File: src/rtl/alu_pkg.sv
// Shared ALU-control constants: aluc codes, aluop bit positions, funct encodings and MDU state type.
// The optional divider is controlled by ALUC_MDU_DIV_EN in the files that import this package.
package alu_pkg;

    localparam logic [3:0] ALUC_AND = 4'b0000;
    localparam logic [3:0] ALUC_OR  = 4'b0001;
    localparam logic [3:0] ALUC_ADD = 4'b0010;
    localparam logic [3:0] ALUC_SLL = 4'b0011;
    localparam logic [3:0] ALUC_SRL = 4'b0100;
    localparam logic [3:0] ALUC_SRA = 4'b0101;
    localparam logic [3:0] ALUC_SUB = 4'b0110;
    localparam logic [3:0] ALUC_SLT = 4'b0111;
    localparam logic [3:0] ALUC_NOR = 4'b1000;

    localparam int AOP_R   = 0;
    localparam int AOP_ADD = 1;
    localparam int AOP_AND = 2;
    localparam int AOP_OR  = 3;
    localparam int AOP_SUB = 4;

    localparam logic [5:0] F_ADD   = 6'b100000;
    localparam logic [5:0] F_SUB   = 6'b100010;
    localparam logic [5:0] F_AND   = 6'b100100;
    localparam logic [5:0] F_OR    = 6'b100101;
    localparam logic [5:0] F_SLT   = 6'b101010;
    localparam logic [5:0] F_SLL   = 6'b000000;
    localparam logic [5:0] F_SRL   = 6'b000010;
    localparam logic [5:0] F_SRA   = 6'b000011;
    localparam logic [5:0] F_NOR   = 6'b100111;

    localparam logic [5:0] F_MULT  = 6'b011000;
    localparam logic [5:0] F_MULTU = 6'b011001;
    localparam logic [5:0] F_DIV   = 6'b011010;
    localparam logic [5:0] F_DIVU  = 6'b011011;
    localparam logic [5:0] F_MFHI  = 6'b010000;
    localparam logic [5:0] F_MTHI  = 6'b010001;
    localparam logic [5:0] F_MFLO  = 6'b010010;
    localparam logic [5:0] F_MTLO  = 6'b010011;

    typedef enum logic {MD_IDLE, MD_RUN} md_state_e;

    function automatic logic [3:0] r_decode(input logic [5:0] f);
        case (f)
            F_ADD:   r_decode = ALUC_ADD;
            F_SUB:   r_decode = ALUC_SUB;
            F_AND:   r_decode = ALUC_AND;
            F_OR:    r_decode = ALUC_OR;
            F_SLT:   r_decode = ALUC_SLT;
            F_SLL:   r_decode = ALUC_SLL;
            F_SRL:   r_decode = ALUC_SRL;
            F_SRA:   r_decode = ALUC_SRA;
            F_NOR:   r_decode = ALUC_NOR;
            default: r_decode = ALUC_ADD;
        endcase
    endfunction

endpackage

File: src/rtl/mdu_iter.sv
// Iterative unsigned shift-add multiplier / restoring divider, one step per clock over WIDTH cycles.
// The divide step is compiled only when ALUC_MDU_DIV_EN is defined.
module mdu_iter
    import alu_pkg::*;
#(
    parameter int WIDTH = 32
) (
    input  logic               clk,
    input  logic               rst_n,
    input  logic               start_i,
    input  logic               div_i,
    input  logic [WIDTH-1:0]   a_i,
    input  logic [WIDTH-1:0]   b_i,
    output logic               busy_o,
    output logic               last_o,
    output logic [2*WIDTH-1:0] res_o
);
    localparam int CW = $clog2(WIDTH);

    md_state_e          state_q;
    logic [CW-1:0]      cnt_q;
    logic [2*WIDTH-1:0] acc_q;
    logic [2*WIDTH-1:0] step_d;
    logic [WIDTH-1:0]   opnd_q;
    logic [WIDTH:0]     mul_sum;

    // acc_q holds {partial product, multiplier} or {partial remainder, dividend/quotient}
    assign mul_sum = {1'b0, acc_q[2*WIDTH-1:WIDTH]} + {1'b0, {WIDTH{acc_q[0]}} & opnd_q};

`ifdef ALUC_MDU_DIV_EN
    logic             div_q;
    logic [WIDTH:0]   rem_sh;
    logic [WIDTH-1:0] rem_diff;
    logic             rem_ge;

    assign rem_sh   = {acc_q[2*WIDTH-1:WIDTH], acc_q[WIDTH-1]};
    assign rem_ge   = rem_sh >= {1'b0, opnd_q};
    assign rem_diff = rem_sh[WIDTH-1:0] - opnd_q;
    assign step_d   = div_q ? {(rem_ge ? rem_diff : rem_sh[WIDTH-1:0]), acc_q[WIDTH-2:0], rem_ge}
                            : {mul_sum, acc_q[WIDTH-1:1]};
`else
    logic unused_div;
    assign unused_div = div_i;
    assign step_d     = {mul_sum, acc_q[WIDTH-1:1]};
`endif

    assign busy_o = (state_q == MD_RUN);
    assign last_o = (state_q == MD_RUN) && (cnt_q == CW'(WIDTH - 1));
    assign res_o  = step_d;

    always_ff @(posedge clk or negedge rst_n) begin
        if (!rst_n) begin
            state_q <= MD_IDLE;
            cnt_q   <= '0;
        end else begin
            case (state_q)
                MD_IDLE: begin
                    if (start_i) begin
                        state_q <= MD_RUN;
                        cnt_q   <= '0;
                    end
                end
                MD_RUN: begin
                    cnt_q <= last_o ? '0 : cnt_q + 1'b1;
                    if (last_o) state_q <= MD_IDLE;
                end
                default: state_q <= MD_IDLE;
            endcase
        end
    end

    always_ff @(posedge clk) begin
        if (start_i && state_q == MD_IDLE) begin
            opnd_q <= div_i ? b_i : a_i;
            acc_q  <= {{WIDTH{1'b0}}, (div_i ? a_i : b_i)};
`ifdef ALUC_MDU_DIV_EN
            div_q  <= div_i;
`endif
        end else if (state_q == MD_RUN) begin
            acc_q <= step_d;
        end
    end

endmodule

File: src/rtl/alu_ctrl_mdu.sv
// EX-stage ALU control decode with iterative MDU, HI/LO registers, sign fix-up and hazard stall.
// Define ALUC_MDU_DIV_EN to enable DIV/DIVU; otherwise those functs decode as plain R-type.
module alu_ctrl_mdu
    import alu_pkg::*;
#(
    parameter int WIDTH   = 32,
    parameter int ALUOP_W = 5
) (
    input  logic               clk,
    input  logic               rst_n,
    input  logic [ALUOP_W-1:0] aluop,
    input  logic [5:0]         funct,
    input  logic               valid,
    input  logic               flush,
    input  logic [WIDTH-1:0]   op_a,
    input  logic [WIDTH-1:0]   op_b,
    output logic [3:0]         aluc,
    output logic               stall,
    output logic               md_busy,
    output logic               md_done,
    output logic [WIDTH-1:0]   hi,
    output logic [WIDTH-1:0]   lo
);
    logic issue, is_mul, is_div, is_mthi, is_mtlo, is_mfx, hilo_op, start;
    logic sgn, a_neg, b_neg, neg_q, done_q, md_last;
    logic [WIDTH-1:0]   a_mag, b_mag, hi_q, hi_d, lo_q, lo_d;
    logic [2*WIDTH-1:0] res, prod_fix;

    always_comb begin
        aluc = ALUC_ADD;
        if (aluop[AOP_R])        aluc = r_decode(funct);
        else if (aluop[AOP_ADD]) aluc = ALUC_ADD;
        else if (aluop[AOP_AND]) aluc = ALUC_AND;
        else if (aluop[AOP_OR])  aluc = ALUC_OR;
        else if (aluop[AOP_SUB]) aluc = ALUC_SUB;
    end

    assign issue   = valid & ~flush & aluop[AOP_R];
    assign is_mul  = (funct == F_MULT) || (funct == F_MULTU);
`ifdef ALUC_MDU_DIV_EN
    assign is_div  = (funct == F_DIV) || (funct == F_DIVU);
`else
    assign is_div  = 1'b0;
`endif
    assign is_mthi = (funct == F_MTHI);
    assign is_mtlo = (funct == F_MTLO);
    assign is_mfx  = (funct == F_MFHI) || (funct == F_MFLO);
    assign hilo_op = is_mul | is_div | is_mthi | is_mtlo | is_mfx;
    assign stall   = md_busy & issue & hilo_op;
    assign start   = issue & ~md_busy & (is_mul | is_div);

    assign sgn   = (funct == F_MULT) || (is_div && funct == F_DIV);
    assign a_neg = sgn & op_a[WIDTH-1];
    assign b_neg = sgn & op_b[WIDTH-1];
    assign a_mag = a_neg ? -op_a : op_a;
    assign b_mag = b_neg ? -op_b : op_b;

    mdu_iter #(.WIDTH(WIDTH)) u_iter (
        .clk     (clk),
        .rst_n   (rst_n),
        .start_i (start),
        .div_i   (is_div),
        .a_i     (a_mag),
        .b_i     (b_mag),
        .busy_o  (md_busy),
        .last_o  (md_last),
        .res_o   (res)
    );

    assign prod_fix = neg_q ? -res : res;

`ifdef ALUC_MDU_DIV_EN
    logic div_q, a_neg_q, bzero_q;
    logic [WIDTH-1:0] quo, rem;
    assign quo = res[WIDTH-1:0];
    assign rem = res[2*WIDTH-1:WIDTH];
`endif

    always_ff @(posedge clk) begin
        if (start) begin
            neg_q   <= a_neg ^ b_neg;
`ifdef ALUC_MDU_DIV_EN
            div_q   <= is_div;
            a_neg_q <= a_neg;
            bzero_q <= (op_b == '0);
`endif
        end
    end

    // A commit and a move never coincide: moves are stalled while the unit is busy
    always_comb begin
        hi_d = hi_q;
        lo_d = lo_q;
        if (md_last) begin
            {hi_d, lo_d} = prod_fix;
`ifdef ALUC_MDU_DIV_EN
            if (div_q) begin
                lo_d = bzero_q ? '1 : (neg_q ? -quo : quo);
                hi_d = a_neg_q ? -rem : rem;
            end
`endif
        end else if (issue && !md_busy && is_mthi) begin
            hi_d = op_a;
        end else if (issue && !md_busy && is_mtlo) begin
            lo_d = op_a;
        end
    end

    always_ff @(posedge clk or negedge rst_n) begin
        if (!rst_n) begin
            hi_q   <= '0;
            lo_q   <= '0;
            done_q <= 1'b0;
        end else begin
            hi_q   <= hi_d;
            lo_q   <= lo_d;
            done_q <= md_last;
        end
    end

    assign hi      = hi_q;
    assign lo      = lo_q;
    assign md_done = done_q;

endmodule

File: config.mk
export PLATFORM = ihp-sg13g2
export DESIGN_NAME = alu_ctrl_mdu
export DESIGN_NICKNAME = d
export VERILOG_FILES = /design/src/rtl/alu_pkg.sv /design/src/rtl/mdu_iter.sv /design/src/rtl/alu_ctrl_mdu.sv
export SDC_FILE = /design/constraint.sdc
export NUM_CORES = 1
export LEC_CHECK = 0
export BUFFER_PORTS_ARGS = -buffer_cell sg13g2_buf_2
export CAP_MARGIN = 0
export CELL_PAD_IN_SITES_DETAIL_PLACEMENT = 1
export CELL_PAD_IN_SITES_GLOBAL_PLACEMENT = 1
export CORE_MARGIN = 20
export CORE_UTILIZATION = 43
export CTS_BUF_LIST = sg13g2_buf_2 sg13g2_buf_4 sg13g2_buf_8
export DETAILED_ROUTE_END_ITERATION = 16
export PLACE_DENSITY_LB_ADDON = 0.1
export SLEW_MARGIN = 15
export SYNTH_ARGS = -nofsm -noshare
export SYNTH_HDL_FRONTEND = slang
export SYNTH_SLANG_ARGS = --single-unit
File: constraint.sdc
create_clock -name clk -period 3 [get_ports clk]
set_clock_uncertainty 0.05 [all_clocks]
set_input_delay 0.6 -clock clk [delete_from_list [all_inputs] [get_ports clk]]
set_output_delay 0.6 -clock clk [all_outputs]
set_load 0.02 [all_outputs]
# After elaboration in Yosys (flattened, before gate mapping)

Cells that the tools add are included.

Flip-flop bits (word level): 168
Output and inout bits: 71
Logic and storage cells: 80

Equality and inequality tests: 16
Bitwise gates (word level): 15
Mux-type cells: 22
Add/subtract/negate cells: 5
Reduce and logical (&&, ||, !) cells: 13

Operators by type and width:

| operator                                               | number |
|---|---|
| 2-to-1 mux 32 bit                                      | 9 |
| 2-to-1 mux 64 bit                                      | 1 |
| negation 32 bit                                        | 2 |
| negation 64 bit                                        | 1 |
| equality test 6 x 5 -> 1 bit (second input constant)   | 6 |
| adder 32 x 32 -> 33 bit                                | 1 |
| AND 32 bit                                             | 1 |
| case mux 4 bit (8 select lines)                        | 1 |
| equality test 6 bit (second input constant)            | 5 |
| equality test 6 x 2 -> 1 bit (second input constant)   | 2 |
| 2-to-1 mux 3 bit                                       | 4 |
| 2-to-1 mux 5 bit                                       | 2 |
| case mux 5 bit (2 select lines)                        | 1 |
| AND 1 bit                                              | 8 |
| zero test 6 bit                                        | 1 |
| nonzero test 2 bit                                     | 3 |
| adder 5 x 1 -> 5 bit (second input constant)           | 1 |
| equality test 5 bit (second input constant)            | 1 |
| logical AND 1 bit                                      | 5 |
| 2-to-1 mux 4 bit                                       | 1 |
| OR 1 bit                                               | 3 |
| logical OR 1 bit                                       | 2 |
| 2-to-1 mux 1 bit                                       | 2 |
| inequality test 2 x 1 -> 1 bit (second input constant) | 1 |
| other kinds (6)                                        | 7 |

# Logic depth before layout (Yosys ltp)

Gate-level depths: netlist of run 1.

Depth after elaboration: 8
Depth in mapped cells: 21
Mapped depth without buffers: 15

# By module

A second synthesis of run 1 with hierarchy kept.

Cell total of the unflattened synthesis: 1986
Area, all modules: 26011.8 sq um

Modules (own cells, without submodules):

| module       | cells an instance | area an instance (sq um) | instances | seq. area each (sq um) |
|---|---|---|---|---|
| mdu_iter     | 1159              | 14831.7                  | 1         | 4996.9 |
| alu_ctrl_mdu | 827               | 11180.2                  | 1         | 3233.3 |

# Least setup slack after synthesis of run 1

Ideal clock, no wire load.

Path kind: input port to flip-flop
Start: input op_b[1]
End: register u_iter.acc_q[30]
Cell stages on the path: 19
Arrival time: 2901 ps
Path buffers: 4
Path slack: -80 ps
Path through: buf_1 > nor4_1 > and4_1 > buf_2 > nand4_1 > or3_1 > or2_1 > buf_1 > nor4_1 > nor2b_2 > nand3b_1 > or3_1 > buf_1 > or4_1 > nor3_2 > and2_1 > nor2_1 > xnor2_1 > o21ai_1

Longest elaborated chain between the ends: 3

Ends and longest elaborated chain:

| what                 | RTL line           | source |
|---|---|---|
| start, declared      | alu_ctrl_mdu.sv:16 | `input logic [WIDTH-1:0] op_b,` |
| negation 32 bit      | alu_ctrl_mdu.sv:56 | `assign b_mag = b_neg ? -op_b : op_b;` |
| 2-to-1 mux 32 bit    | alu_ctrl_mdu.sv:56 |  |
| 2-to-1 mux 32 bit    | mdu_iter.sv:73     | `if (start_i && state_q == MD_IDLE) begin` |
| end signal, assigned | mdu_iter.sv:75     | `acc_q <= {{WIDTH{1'b0}}, (div_i ? a_i : b_i)};` |
| end signal, assigned | mdu_iter.sv:80     | `acc_q <= step_d;` |
| end, declared        | mdu_iter.sv:22     | `logic [2*WIDTH-1:0] acc_q;` |

Every way passes these cells.
A chain may end at the register's enable or synchronous reset.

# Worst setup path after layout of run 1

Start: register u_iter.opnd_q[1]
End: register hi_q[24] (netlist: hi[24])

Longest elaborated chain between the ends: 5

Ends and longest elaborated chain:

| what                      | RTL line            | source |
|---|---|---|
| start, declared           | mdu_iter.sv:24      | `logic [WIDTH-1:0] opnd_q;` |
| start signal, assigned    | mdu_iter.sv:74      | `opnd_q <= div_i ? b_i : a_i;` |
| AND 32 bit *              | mdu_iter.sv:28      | `assign mul_sum = {1'b0, acc_q[2*WIDTH-1:WIDTH]} + {1'b0, {WIDTH{acc_q[0]}} & opnd_q};` |
| adder 32 x 32 -> 33 bit * | mdu_iter.sv:28      |  |
| negation 64 bit           | alu_ctrl_mdu.sv:70  | `assign prod_fix = neg_q ? -res : res;` |
| 2-to-1 mux 64 bit *       | alu_ctrl_mdu.sv:70  |  |
| 2-to-1 mux 32 bit *       | alu_ctrl_mdu.sv:94  | `if (md_last) begin` |
| end signal, assigned      | alu_ctrl_mdu.sv:115 | `hi_q <= hi_d;` |
| end, declared             | alu_ctrl_mdu.sv:26  | `logic [WIDTH-1:0] a_mag, b_mag, hi_q, hi_d, lo_q, lo_d;` |

Mark *: on every way between the ends. The rest lies on a longest branch, timed or not.

==> run_summary.xml, run 1 <==
<?xml version="1.0" encoding="UTF-8"?>
<metrics>
  <group name="yosys">
    <metric name="syn_area" unit="um^2">24900</metric>
    <metric name="synthMuxAreaShare" unit="%">5.24</metric>
    <metric name="synthSimpleGateAreaFrac" unit="%">24.1</metric>
    <metric name="synth_comb_area_leader" unit="">simple AND/OR/NAND/NOR gates</metric>
    <metric name="fraction_of_the_mapped_netlist_area_in_compound_gates" unit="%">17.3</metric>
    <metric name="avgSynthCellArea" unit="um^2">13.3</metric>
    <metric name="synth.most_common_cell" unit="">o21ai_1</metric>
    <metric name="seq_area_frac_synth" unit="%">33.0</metric>
    <metric name="synthTopCellsByArea" unit="">dfrbpq_1 33%, o21ai_1 9.7%, nand2_1 7.7%, buf_1 5.9%, xor2_1 5.3%</metric>
    <metric name="yosys.area.top_type_share" unit="%">33.0</metric>
    <metric name="synthXorXnorAreaFrac" unit="%">10.4</metric>
    <metric name="synth-main-ff-cell" unit="">dfrbpq_1</metric>
    <metric name="yosys-top-cells-count" unit="">267 x o21ai_1, 264 x nand2_1, 202 x buf_1, 168 x dfrbpq_1, 118 x nor2_1</metric>
    <metric name="yosys_warnings" unit="">1</metric>
    <metric name="synth_top_cell_by_area" unit="">dfrbpq_1</metric>
    <metric name="ys_seq_elements" unit="">168</metric>
    <metric name="syn_inst" unit="">1867</metric>
    <metric name="synth.lib_cells_used.distinct" unit="">36</metric>
  </group>
  <group name="placement">
    <metric name="dp_hpwl" unit="um">52800</metric>
    <metric name="dpl_worst_slack" unit="ps">-109</metric>
    <metric name="placed_cell_area" unit="um^2">27100</metric>
    <metric name="routabilityCongestion" unit="">0.543</metric>
    <metric name="place.port_buffers" unit="">149</metric>
  </group>
  <group name="setup_path">
    <metric name="reg2reg_depth" unit="">21</metric>
    <metric name="timing.setup.critical_path_class" unit="">flip-flop to flip-flop</metric>
    <metric name="crit_reg_reg_endpoint" unit="">hi[24]</metric>
    <metric name="critPathRequiredTime" unit="ps">3140</metric>
    <metric name="end_kind" unit="">flip-flop</metric>
    <metric name="cp_max_fo" unit="">6</metric>
    <metric name="worst_setup_path_start_kind" unit="">flip-flop</metric>
    <metric name="critical_path.reg2reg.startpoint" unit="">u_iter.opnd_q[1]</metric>
    <metric name="reg2reg_setup_slack" unit="ps">20</metric>
    <metric name="worst-endpoint-arrival" unit="ps">3120</metric>
  </group>
  <group name="clock_network">
    <metric name="cts_made_buffers" unit="">49</metric>
    <metric name="maximum_level_of_the_cts_h_tree" unit="">5</metric>
    <metric name="cts_hold_repair.buffers" unit="">0</metric>
    <metric name="path_clk_slew" unit="ps">30</metric>
    <metric name="root_driver" unit="">buf_8</metric>
    <metric name="clock_net_sink_count" unit="">168</metric>
    <metric name="cts_tree" unit="">done</metric>
    <metric name="clockBufferDepth" unit="">3</metric>
    <metric name="clock_latency_at_the_later_pin_of_the_worst_skew_pair" unit="ps">310</metric>
  </group>
  <group name="detailed_routing">
    <metric name="first_pass_iters" unit="">5</metric>
    <metric name="number_of_vias_in_the_routed_layout" unit="">13700</metric>
    <metric name="ratio_of_routed_vias_to_standard_cells" unit="">6.04</metric>
    <metric name="routed_wl" unit="um">65400</metric>
    <metric name="metal3RoutedLength" unit="um">28500</metric>
    <metric name="drt_first_iter_violations" unit="">673</metric>
    <metric name="routed-wl-metal4" unit="um">2460</metric>
    <metric name="routed_wire_length_per_instance" unit="um">28.9</metric>
    <metric name="wirelength_metal2" unit="um">34500</metric>
    <metric name="final_antenna_net_count" unit="">0</metric>
    <metric name="drt_drc_violations_left" unit="">0</metric>
  </group>
  <group name="power">
    <metric name="power.share.sequential" unit="%">40.6</metric>
    <metric name="comb_power_share" unit="%">42.6</metric>
    <metric name="power_switching_share" unit="%">35.5</metric>
    <metric name="power.internal" unit="mW">7.37</metric>
    <metric name="power.net_switching" unit="mW">4.06</metric>
    <metric name="leakage" unit="nW">1630</metric>
    <metric name="ir_worst_vdd" unit="mV">7.04</metric>
    <metric name="power.density_cell_area" unit="nW/um^2">395</metric>
    <metric name="clock_network_fraction_of_total_power" unit="%">16.8</metric>
  </group>
  <group name="sta">
    <metric name="final_hold_viol_count" unit="">0</metric>
    <metric name="layout_setup_ws" unit="ps">18.4</metric>
    <metric name="report.final.setup_viol" unit="">0</metric>
    <metric name="timing_worst_slew_pin_value" unit="ps">491</metric>
    <metric name="number_of_max_fanout_violations_in_the_final_report" unit="">1</metric>
    <metric name="setup_repair_after_global_routing_missed_its_margin" unit="">true</metric>
    <metric name="timing.final.crit_share" unit="%">99.4</metric>
    <metric name="layout_min_cycle_time" unit="ps">2980</metric>
    <metric name="timing.max_slew.rel_slack" unit="%">80.4</metric>
    <metric name="slew_viol_final" unit="">0</metric>
    <metric name="fmax" unit="MHz">335</metric>
  </group>
  <group name="global_route">
    <metric name="grt-busiest-layer" unit="">Metal2</metric>
    <metric name="grt_pass1_vias" unit="">14200</metric>
    <metric name="globalRoutemetal4Util" unit="%">0.638</metric>
    <metric name="global_route.overflow_total" unit="">0</metric>
    <metric name="groute.layer.metal2.usage" unit="%">26.4</metric>
    <metric name="grt_max_degree" unit="">17</metric>
    <metric name="global_route_wire_length_before_repair" unit="um">98400</metric>
    <metric name="antenna_found_initial" unit="">0</metric>
    <metric name="globalRoutemetal3Util" unit="%">17.1</metric>
    <metric name="track_usage" unit="%">10.8</metric>
  </group>
  <group name="floorplan">
    <metric name="dieArea" unit="um^2">78800</metric>
    <metric name="core_area" unit="um^2">56400</metric>
    <metric name="placement_rows" unit="">62</metric>
    <metric name="tapcell.inserted" unit="">0</metric>
    <metric name="chipWidth" unit="um">281</metric>
    <metric name="initial_utilization" unit="%">44.2</metric>
    <metric name="die-height" unit="um">281</metric>
    <metric name="io_pins" unit="">150</metric>
  </group>
  <group name="outcome">
    <metric name="violations" unit="">fanout limit</metric>
    <metric name="outcome" unit="">complete, but fails checks</metric>
  </group>
  <group name="layout">
    <metric name="antenna-diode-count" unit="">0</metric>
    <metric name="final_layout_size_suffix_gt1_share" unit="%">12.6</metric>
    <metric name="finish.net_count" unit="">2339</metric>
    <metric name="summed_area_of_non_filler_cells_in_the_final_layout" unit="um^2">28900</metric>
    <metric name="area.growth.synth_to_final" unit="%">16.1</metric>
  </group>
  <group name="flow_run">
    <metric name="max_cap_violations" unit="">0</metric>
  </group>
  <group name="min_path">
    <metric name="timing.hold.worst_path_depth" unit="">2</metric>
    <metric name="timing.hold.worst.start" unit="">u_iter.cnt_q[3]</metric>
    <metric name="timing.hold.worst_endpoint" unit="">u_iter.cnt_q[3]</metric>
    <metric name="min_delay_worst_type" unit="">flip-flop to flip-flop</metric>
  </group>
</metrics>
## layout by cell type, fill, tap and decap left out, types with 5 or more instances in the layout
cell,count
or2_1,22
or4_1,11
nand2_1,263
a21o_1,26
a22oi_1,42
and3_1,10
and2_1,24
nor3_2,6
nand3_1,60
buf_4,5
a21oi_1,64
buf_2,182
nor2b_1,37
nand4_1,25
dfrbpq_1,165
nor3_1,39
nand2b_1,29
xnor2_1,87
inv_1,71
mux2_1,72
xor2_1,91
buf_1,303
a21oi_2,11
nor4_1,10
nand3b_1,7
and4_1,6
tiehi,97
nor4_2,12
buf_8,56
o21ai_1,267
or3_1,11
a221oi_1,26
nor2_1,115
## logic make-up (layout without fill, tap and decap cells)
kind of cell | Yosys count | in the layout
flops | 168 | 168
mux | 72 | 72
xor+xnor | 178 | 178
compound gates | 438 | 438
other cells | 1 | 97
simple gates | 696 | 696
buf+inv | 314 | 617
## worst max-delay path by stage
| stage | cells after the start | slack (ps) | from | to |
|---|---|---|---|---|
| after floorplan | 19 | 20 | op_b[1] | u_iter.acc_q[30] |
| after global placement | 17 | -50 | u_iter.opnd_q[0] | hi[31] |
| after detailed placement | 17 | -110 | u_iter.opnd_q[0] | hi[31] |
| after CTS | 17 | 10 | u_iter.opnd_q[0] | hi[31] |
| after global routing | 23 | -220 | u_iter.acc_q[33] | hi[24] |
| final | 21 | 20 | u_iter.opnd_q[1] | hi[24] |
## metal layers
layer / part of all wire, % / up-vias
Metal5: 0.034 / -
Metal2: 53 / 6291
Metal3: 43 / 303
Metal1: - / 7080
Metal4: 3.8 / 4
## state kept, by name (all words and copies together), names as in the netlist
register,count
u_iter.acc_q,64
neg_q,1
lo,32
md_done,1
u_iter.opnd_q,32
u_iter.busy_o,1
hi,32
u_iter.cnt_q,5
## per-stage QoR
stage | total power [mW] | util, % | hold WS, ps | TNS (ps) | cells
floorplan | 7.79 | - | 222 | 0 | 1963
global placement | 9.13 | 48.0 | 239 | -49.5 | 2152
detailed placement | 9.26 | 48.0 | 245 | -220 | 2152
CTS | 11.3 | 50.6 | 254 | 0 | 2239
global route | 12.1 | 51.3 | 272 | -1750 | 2266
finish | 11.4 | 51.3 | 265 | 0 | 2266
## final cells by class
cell class	instances	area, um^2
Timing Repair Buffer	497	4090
Multi-Input combinational cell	1384	14400
Sequential cell	168	8240
Tie cell	97	704
Clock inverter	8	43.5
Inverter	63	343
Fill cell	4127	27400
Clock buffer	49	1160
## worst max-delay path, stage by stage (launching register included)
cell and delay (ps):
dfrbpq_2 200, a22oi_1 100, o21ai_1 110, buf_2 130
buf_8 80, a21o_1 130, buf_2 100, a21o_2 150
nand4_1 170, a21o_1 170, and4_1 100, nor4_2 140
nand4_1 150, buf_4 130, nor4_2 150, buf_2 130
buf_2 100, buf_8 70, nand3_1 140, o21ai_1 160
xor2_1 140, o21ai_1 60
## timing repair
| action | 4_1_cts | 5_1_grt |
|---|---|---|
| pin swaps | 10 | 39 |
| endpoints found under the setup margin | 9 | 19 |
| hold endpoints to repair | 0 | 0 |
| gates resized for setup | 3 | 44 |
| setup buffers | 30 | 35 |
## power by group through the flow
stage	Clock, mW	Combinational (mW)	Sequential [mW]
after floorplan	0	3.29	4.50
after global placement	0	4.49	4.64
after detailed placement	0	4.60	4.66
after CTS	1.92	4.74	4.64
after global routing	2.02	5.35	4.72
final	1.92	4.87	4.64
Power figures use the tool's default switching activity.
==> inputs of run 2 (changes only) <==
- CORE_MARGIN: 20 -> not set
- PLACE_DENSITY: not set -> 0.83
- PLACE_DENSITY_LB_ADDON: 0.1 -> not set
==> run_summary.xml, run 2 (synthesis gave the netlist of run 1 again) <==
<?xml version="1.0" encoding="UTF-8"?>
<metrics>
  <group name="sta">
    <metric name="report.final.setup_viol" unit="">0</metric>
    <metric name="timing.max_slew.rel_slack" unit="%">85.3</metric>
    <metric name="number_of_max_fanout_violations_in_the_final_report" unit="">1</metric>
    <metric name="setup_repair_after_global_routing_missed_its_margin" unit="">true</metric>
    <metric name="timing.final.crit_share" unit="%">99.2</metric>
    <metric name="timing_worst_slew_pin_value" unit="ps">368</metric>
    <metric name="slew_viol_final" unit="">0</metric>
    <metric name="final_hold_viol_count" unit="">0</metric>
    <metric name="totalNegativeSetupSlack" unit="ps">0</metric>
    <metric name="hold_worst_slack" unit="ps">251</metric>
    <metric name="layout_min_cycle_time" unit="ps">2980</metric>
    <metric name="fmax" unit="MHz">336</metric>
  </group>
  <group name="setup_path">
    <metric name="worst_setup_path_start_kind" unit="">flip-flop</metric>
    <metric name="timing.critical_path.from" unit="">u_iter.acc_q[33]</metric>
    <metric name="reg2reg_depth" unit="">21</metric>
    <metric name="critical_path.reg2reg.startpoint" unit="">u_iter.acc_q[33]</metric>
    <metric name="crit_reg_reg_endpoint" unit="">hi[31]</metric>
    <metric name="cp_max_fo" unit="">6</metric>
    <metric name="critPathRequiredTime" unit="ps">3150</metric>
    <metric name="end_kind" unit="">flip-flop</metric>
    <metric name="reg2reg_setup_slack" unit="ps">20</metric>
    <metric name="worst-endpoint-arrival" unit="ps">3120</metric>
    <metric name="timing.setup.critical_path_class" unit="">flip-flop to flip-flop</metric>
  </group>
  <group name="layout">
    <metric name="finish.net_count" unit="">2280</metric>
    <metric name="area.sequential" unit="um^2">8240</metric>
    <metric name="final_core_utilization" unit="%">49.6</metric>
    <metric name="final.fill_count" unit="">4238</metric>
    <metric name="multi_input_comb_area" unit="um^2">14300</metric>
    <metric name="max_flop_register" unit="">u_iter.acc_q</metric>
    <metric name="antenna-diode-count" unit="">0</metric>
    <metric name="final_cell_mix" unit="">267 x o21ai_1, 264 x nand2_1, 261 x buf_1, 170 x buf_2, 163 x dfrbpq_1</metric>
    <metric name="final_layout_size_suffix_gt1_share" unit="%">11.9</metric>
    <metric name="area.growth.synth_to_final" unit="%">13.8</metric>
    <metric name="summed_area_of_non_filler_cells_in_the_final_layout" unit="um^2">28400</metric>
    <metric name="layout_commonest_cell" unit="">o21ai_1</metric>
    <metric name="largest_reg_flops" unit="">64</metric>
  </group>
  <group name="floorplan">
    <metric name="chipWidth" unit="um">276</metric>
    <metric name="tapcell.inserted" unit="">0</metric>
    <metric name="core_area" unit="um^2">57200</metric>
    <metric name="io_pins" unit="">150</metric>
    <metric name="placement_rows" unit="">63</metric>
    <metric name="initial_utilization" unit="%">43.6</metric>
    <metric name="dieArea" unit="um^2">76000</metric>
    <metric name="die-height" unit="um">276</metric>
  </group>
  <group name="global_route">
    <metric name="grt_pass1_vias" unit="">13900</metric>
    <metric name="antenna_found_initial" unit="">0</metric>
    <metric name="global_route.overflow_total" unit="">0</metric>
    <metric name="global_route_wire_length_before_repair" unit="um">97100</metric>
    <metric name="track_usage" unit="%">10.7</metric>
    <metric name="grt_max_degree" unit="">17</metric>
  </group>
  <group name="detailed_routing">
    <metric name="number_of_vias_in_the_routed_layout" unit="">13900</metric>
    <metric name="routed_wire_length_per_instance" unit="um">28.7</metric>
    <metric name="drt_first_iter_violations" unit="">865</metric>
    <metric name="final_antenna_net_count" unit="">0</metric>
    <metric name="first_pass_iters" unit="">5</metric>
    <metric name="routed_wl" unit="um">63400</metric>
    <metric name="highest_routed_layer" unit="">Metal5</metric>
    <metric name="metal3RoutedLength" unit="um">25800</metric>
    <metric name="ratio_of_routed_vias_to_standard_cells" unit="">6.30</metric>
    <metric name="wirelength_metal2" unit="um">34600</metric>
    <metric name="drt_drc_violations_left" unit="">0</metric>
    <metric name="routed-wl-metal4" unit="um">2970</metric>
  </group>
  <group name="clock_network">
    <metric name="clock_latency_at_the_later_pin_of_the_worst_skew_pair" unit="ps">320</metric>
    <metric name="path_clk_slew" unit="ps">30</metric>
    <metric name="clock_net_sink_count" unit="">168</metric>
    <metric name="maximum_level_of_the_cts_h_tree" unit="">5</metric>
    <metric name="cts_made_buffers" unit="">49</metric>
    <metric name="clockBufferDepth" unit="">3</metric>
    <metric name="root_driver" unit="">buf_8</metric>
    <metric name="cts_tree" unit="">done</metric>
  </group>
  <group name="placement">
    <metric name="routabilityCongestion" unit="">0.536</metric>
    <metric name="dp_hpwl" unit="um">51200</metric>
    <metric name="place.port_buffers" unit="">149</metric>
    <metric name="placed_cell_area" unit="um^2">26900</metric>
  </group>
  <group name="power">
    <metric name="ir_worst_vdd" unit="mV">6.48</metric>
    <metric name="power.density_cell_area" unit="nW/um^2">396</metric>
    <metric name="leakage" unit="nW">1690</metric>
  </group>
  <group name="flow_run">
    <metric name="max_cap_violations" unit="">0</metric>
  </group>
  <group name="min_path">
    <metric name="timing.hold.worst_path_depth" unit="">2</metric>
    <metric name="min_delay_worst_type" unit="">flip-flop to flip-flop</metric>
    <metric name="timing.hold.worst.start" unit="">u_iter.acc_q[61]</metric>
    <metric name="timing.hold.worst_endpoint" unit="">u_iter.acc_q[61]</metric>
  </group>
  <group name="outcome">
    <metric name="outcome" unit="">complete, but fails checks</metric>
    <metric name="violations" unit="">fanout limit</metric>
  </group>
</metrics>
==> run 2: changes by cell type in the layout (fill, tap and decap cells not counted), moves of 3 or more <==
| cell | delta |
|---|---|
| buf_1 | -42 |
| buf_2 | -12 |
| buf_8 | -3 |
| a21oi_2 | -4 |
| a21oi_1 | +4 |
==> run 2: layout make-up <==
type,instances,area share [%]
flip-flops and latches,168,29.0
inverters,63,1.21
tie cells,97,2.48
clock inverters,8,0.154
repair buffers,438,12.6
clock buffers,49,4.07
multi-input cells,1384,50.4
==> run 2: per-layer routing <==
metal,vias to the layer above,global-route usage (%)
Metal1,6955,-
Metal4,4,0.394
Metal5,-,0
Metal3,415,15.7
Metal2,6534,28.1
==> run 2: power by group <==
| part | switching (mW) | internal [mW] |
|---|---|---|
| Combinational | 2.73 | 1.94 |
| Sequential | 0.561 | 4.09 |
| Clock | 0.698 | 1.20 |
| Total | 3.99 | 7.23 |
==> run 2: critical path, stage by stage, from the launching register on <==
cell,delay (ps)
dfrbpq_2,190
nor2_1,110
o21ai_1,110
buf_2,100
a21oi_2,70
a221oi_1,120
buf_8,120
buf_8,70
buf_1,80
o21ai_1,150
nor2_1,70
or4_1,230
nor4_2,170
nand4_1,120
buf_2,120
nor4_2,110
buf_2,120
nand4_1,170
nor3_2,140
nand4_1,150
a21oi_1,140
a21o_1,130
==> run 2: worst max-delay path by stage <==
stage	end	slack [ps]	cells after the start
after CTS	hi[31]	10	20
after global routing	hi[31]	-100	21
after detailed placement	u_iter.acc_q[30]	-80	16
after global placement	u_iter.acc_q[30]	50	16
final	hi[31]	20	21
after floorplan	u_iter.acc_q[30]	20	19
==> run 2: stage by stage <==
stage | setup WS [ps] | total power [mW] | cells
floorplan | 19.2 | 7.79 | 1963
global placement | 48.9 | 8.97 | 2128
detailed placement | -78.4 | 9.17 | 2128
CTS | 9.68 | 11.1 | 2190
global route | -98.6 | 11.9 | 2207
finish | 23.4 | 11.2 | 2207
==> run 2: repair_timing <==
item	CTS	global route
hold buffers	0	0
setup endpoints to repair	10	14
setup buffers	5	18
pin swaps	6	31
resized for setup	6	26
==> inputs of run 3 (changes only) <==
- SYNTH_HIERARCHICAL: not set -> 1
==> run_summary.xml, run 3 <==
<?xml version="1.0" encoding="UTF-8"?>
<metrics>
  <group name="outcome">
    <metric name="outcome" unit="">complete, but fails checks</metric>
    <metric name="violations" unit="">fanout limit</metric>
  </group>
  <group name="floorplan">
    <metric name="io_pins" unit="">150</metric>
    <metric name="core_area" unit="um^2">59300</metric>
    <metric name="tapcell.inserted" unit="">0</metric>
    <metric name="placement_rows" unit="">64</metric>
    <metric name="die-height" unit="um">281</metric>
    <metric name="initial_utilization" unit="%">43.8</metric>
    <metric name="dieArea" unit="um^2">78900</metric>
    <metric name="chipWidth" unit="um">281</metric>
  </group>
  <group name="yosys">
    <metric name="yosys-top-cells-count" unit="">249 x nand2_1, 248 x o21ai_1, 168 x dfrbpq_1, 168 x nor2_1, 156 x buf_1</metric>
    <metric name="synth.lib_cells_used.distinct" unit="">38</metric>
    <metric name="synthTopCellsByArea" unit="">dfrbpq_1 32%, o21ai_1 8.6%, nand2_1 6.9%, xor2_1 5.4%, a21oi_1 4.8%</metric>
    <metric name="syn_area" unit="um^2">26000</metric>
    <metric name="ys_seq_elements" unit="">168</metric>
    <metric name="synth.most_common_cell" unit="">nand2_1</metric>
    <metric name="seq_area_frac_synth" unit="%">31.6</metric>
    <metric name="synth_top_cell_by_area" unit="">dfrbpq_1</metric>
    <metric name="yosys.area.top_type_share" unit="%">31.6</metric>
    <metric name="syn_inst" unit="">1986</metric>
    <metric name="avgSynthCellArea" unit="um^2">13.1</metric>
    <metric name="synth-main-ff-cell" unit="">dfrbpq_1</metric>
    <metric name="yosys_warnings" unit="">4</metric>
  </group>
  <group name="layout">
    <metric name="final_cell_mix" unit="">249 x nand2_1, 248 x o21ai_1, 214 x buf_1, 167 x nor2_1, 163 x dfrbpq_1</metric>
    <metric name="area.growth.synth_to_final" unit="%">12.9</metric>
    <metric name="layout_commonest_cell" unit="">nand2_1</metric>
    <metric name="antenna-diode-count" unit="">0</metric>
    <metric name="finish.net_count" unit="">2383</metric>
    <metric name="max_flop_register" unit="">u_iter/acc_q</metric>
    <metric name="final.fill_count" unit="">4411</metric>
    <metric name="largest_reg_flops" unit="">64</metric>
    <metric name="final_layout_size_suffix_gt1_share" unit="%">11.2</metric>
    <metric name="multi_input_comb_area" unit="um^2">15800</metric>
    <metric name="area.sequential" unit="um^2">8240</metric>
    <metric name="final_cells" unit="">2310</metric>
  </group>
  <group name="power">
    <metric name="power.density_cell_area" unit="nW/um^2">334</metric>
    <metric name="power.internal" unit="mW">6.38</metric>
    <metric name="ir_worst_vdd" unit="mV">7.12</metric>
    <metric name="comb_power_share" unit="%">35.9</metric>
    <metric name="leakage" unit="nW">1760</metric>
    <metric name="power.share.sequential" unit="%">44.5</metric>
    <metric name="total_power" unit="mW">9.81</metric>
    <metric name="power.net_switching" unit="mW">3.43</metric>
    <metric name="power_switching_share" unit="%">35.0</metric>
    <metric name="clock_network_fraction_of_total_power" unit="%">19.6</metric>
  </group>
  <group name="setup_path">
    <metric name="crit_reg_reg_endpoint" unit="">hi[29]</metric>
    <metric name="cp_max_fo" unit="">8</metric>
    <metric name="end_kind" unit="">flip-flop</metric>
    <metric name="reg2reg_setup_slack" unit="ps">80</metric>
    <metric name="worst-endpoint-arrival" unit="ps">3070</metric>
    <metric name="reg2reg_depth" unit="">18</metric>
    <metric name="worst_setup_path_start_kind" unit="">flip-flop</metric>
    <metric name="critical_path.reg2reg.startpoint" unit="">u_iter/opnd_q[4]</metric>
    <metric name="critPathRequiredTime" unit="ps">3140</metric>
    <metric name="timing.setup.critical_path_class" unit="">flip-flop to flip-flop</metric>
  </group>
  <group name="detailed_routing">
    <metric name="routed_wl" unit="um">72500</metric>
    <metric name="drt_drc_violations_left" unit="">0</metric>
    <metric name="number_of_vias_in_the_routed_layout" unit="">15000</metric>
    <metric name="drt_first_iter_violations" unit="">1080</metric>
    <metric name="metal3RoutedLength" unit="um">31000</metric>
    <metric name="first_pass_iters" unit="">5</metric>
    <metric name="routed_wire_length_per_instance" unit="um">31.4</metric>
    <metric name="wirelength_metal2" unit="um">38600</metric>
    <metric name="ratio_of_routed_vias_to_standard_cells" unit="">6.47</metric>
    <metric name="routed-wl-metal4" unit="um">2860</metric>
    <metric name="final_antenna_net_count" unit="">0</metric>
  </group>
  <group name="min_path">
    <metric name="timing.hold.worst.start" unit="">u_iter/opnd_q[26]</metric>
    <metric name="timing.hold.worst_endpoint" unit="">u_iter/opnd_q[26]</metric>
    <metric name="min_delay_worst_type" unit="">flip-flop to flip-flop</metric>
    <metric name="timing.hold.worst_path_depth" unit="">2</metric>
  </group>
  <group name="clock_network">
    <metric name="maximum_level_of_the_cts_h_tree" unit="">5</metric>
    <metric name="cts_made_buffers" unit="">49</metric>
    <metric name="cts_tree" unit="">done</metric>
    <metric name="clockBufferDepth" unit="">3</metric>
    <metric name="clock_latency_at_the_later_pin_of_the_worst_skew_pair" unit="ps">310</metric>
    <metric name="clock_net_sink_count" unit="">168</metric>
    <metric name="path_clk_slew" unit="ps">30</metric>
    <metric name="cts_hold_repair.buffers" unit="">0</metric>
    <metric name="root_driver" unit="">buf_8</metric>
  </group>
  <group name="global_route">
    <metric name="track_usage" unit="%">11.7</metric>
    <metric name="global_route_wire_length_before_repair" unit="um">109000</metric>
    <metric name="global_route.overflow_total" unit="">0</metric>
    <metric name="grt_pass1_vias" unit="">15100</metric>
    <metric name="antenna_found_initial" unit="">0</metric>
    <metric name="grt_max_degree" unit="">101</metric>
  </group>
  <group name="placement">
    <metric name="routabilityCongestion" unit="">0.541</metric>
    <metric name="place.port_buffers" unit="">149</metric>
    <metric name="dp_hpwl" unit="um">58500</metric>
    <metric name="dpl_worst_slack" unit="ps">36.2</metric>
    <metric name="dp_cells" unit="">2234</metric>
  </group>
  <group name="sta">
    <metric name="layout_setup_ws" unit="ps">76.4</metric>
    <metric name="timing_worst_slew_pin_value" unit="ps">481</metric>
    <metric name="number_of_max_fanout_violations_in_the_final_report" unit="">1</metric>
    <metric name="hold_worst_slack" unit="ps">259</metric>
    <metric name="setup_repair_after_global_routing_missed_its_margin" unit="">true</metric>
    <metric name="layout_min_cycle_time" unit="ps">2920</metric>
    <metric name="fmax" unit="MHz">342</metric>
    <metric name="timing.max_slew.rel_slack" unit="%">80.8</metric>
    <metric name="timing.final.crit_share" unit="%">97.5</metric>
    <metric name="report.final.setup_viol" unit="">0</metric>
    <metric name="final_hold_viol_count" unit="">0</metric>
    <metric name="slew_viol_final" unit="">0</metric>
  </group>
  <group name="flow_run">
    <metric name="max_cap_violations" unit="">0</metric>
  </group>
</metrics>
## run 3: cell count changes in the layout (fill, tap and decap cells not counted), moves of 19 or more
cell      before  now
o21ai_1      267  248
nand2b_1      29   55
buf_1        261  214
inv_1         71   50
a21oi_1       68  137
nand3_1       60   81
nor2b_1       37   67
nor2_1       117  167
## run 3: how the worst max path moves through the flow
stage	start	endpoint	slack (ps)	cells past startpoint
6_report	u_iter/opnd_q[4]	hi[29]	80	18
5_1_grt	u_iter/opnd_q[4]	hi[29]	-150	18
2_1_floorplan	u_iter/acc_q[0]	hi[25]	270	17
3_5_place_dp	u_iter/acc_q[0]	hi[25]	40	18
3_3_place_gp	u_iter/acc_q[0]	hi[31]	140	16
4_1_cts	u_iter/acc_q[0]	hi[27]	10	16
## run 3: through the flow
stage               setup TNS, ps  util [%]  cell area (um^2)
floorplan                       0         -             26700
global route                -1110      49.5             29400
finish                          0      49.5             29400
global placement                0      47.0             27900
CTS                             0      49.0             29100
detailed placement              0      47.0             27900
## run 3: routing by layer
metal	share of wire [%]	track usage (%)	vias to the layer above
Metal1	-	-	7384
Metal2	53	29.9	7145
Metal3	43	18.0	415
Metal4	3.9	0.281	10
Metal5	0.058	0	-
## run 3: layout make-up
type                    instances  share of cell area (%)
tie cells                      99                    2.45
repair buffers                382                    10.7
flip-flops and latches        168                    28.0
clock inverters                 8                   0.148
multi-input cells            1559                    53.8
clock buffers                  49                    3.93
inverters                      45                   0.945
## run 3: cell families (layout without fill, tap and decap cells)
logic type	after synthesis	in the layout	share of synthesized area (%)
other	3	99	0.0837
xor gates and xnor gates	181	181	10.1
AOI/OAI and AO/OA	459	459	16.9
muxes	68	68	4.74
and+or+nand+nor	851	851	28.5
DFF	168	168	31.6
buffers and inverters	256	484	8.04
## run 3: power by group through the flow
| stage | Sequential, mW | Combinational (mW) | Clock [mW] |
|---|---|---|---|
| floorplan | 4.00 | 2.74 | 0 |
| global placement | 4.34 | 3.24 | 0 |
| detailed placement | 4.38 | 3.35 | 0 |
| CTS | 4.35 | 3.41 | 1.93 |
| global route | 4.44 | 3.86 | 2.03 |
| finish | 4.37 | 3.52 | 1.93 |
## run 3: repair_timing
item	in CTS	in global routing
pin swaps	0	23
gates resized for setup	1	28
setup buffers	0	19
setup endpoints to repair	1	21
## run 3: worst max-delay path, cell delays in order, from the launching register on
cell and delay (ps):
dfrbpq_2 210, and3_1 120, nor4_2 190, nand3_1 180, a221oi_1 280, o21ai_1 140
a221oi_1 200, o21ai_1 110, a221oi_1 210, xor2_1 130, or4_1 240, nor4_2 140
buf_2 110, buf_1 70, inv_2 30, nor3_2 140, buf_1 110, and2_1 100
nor4_2 40
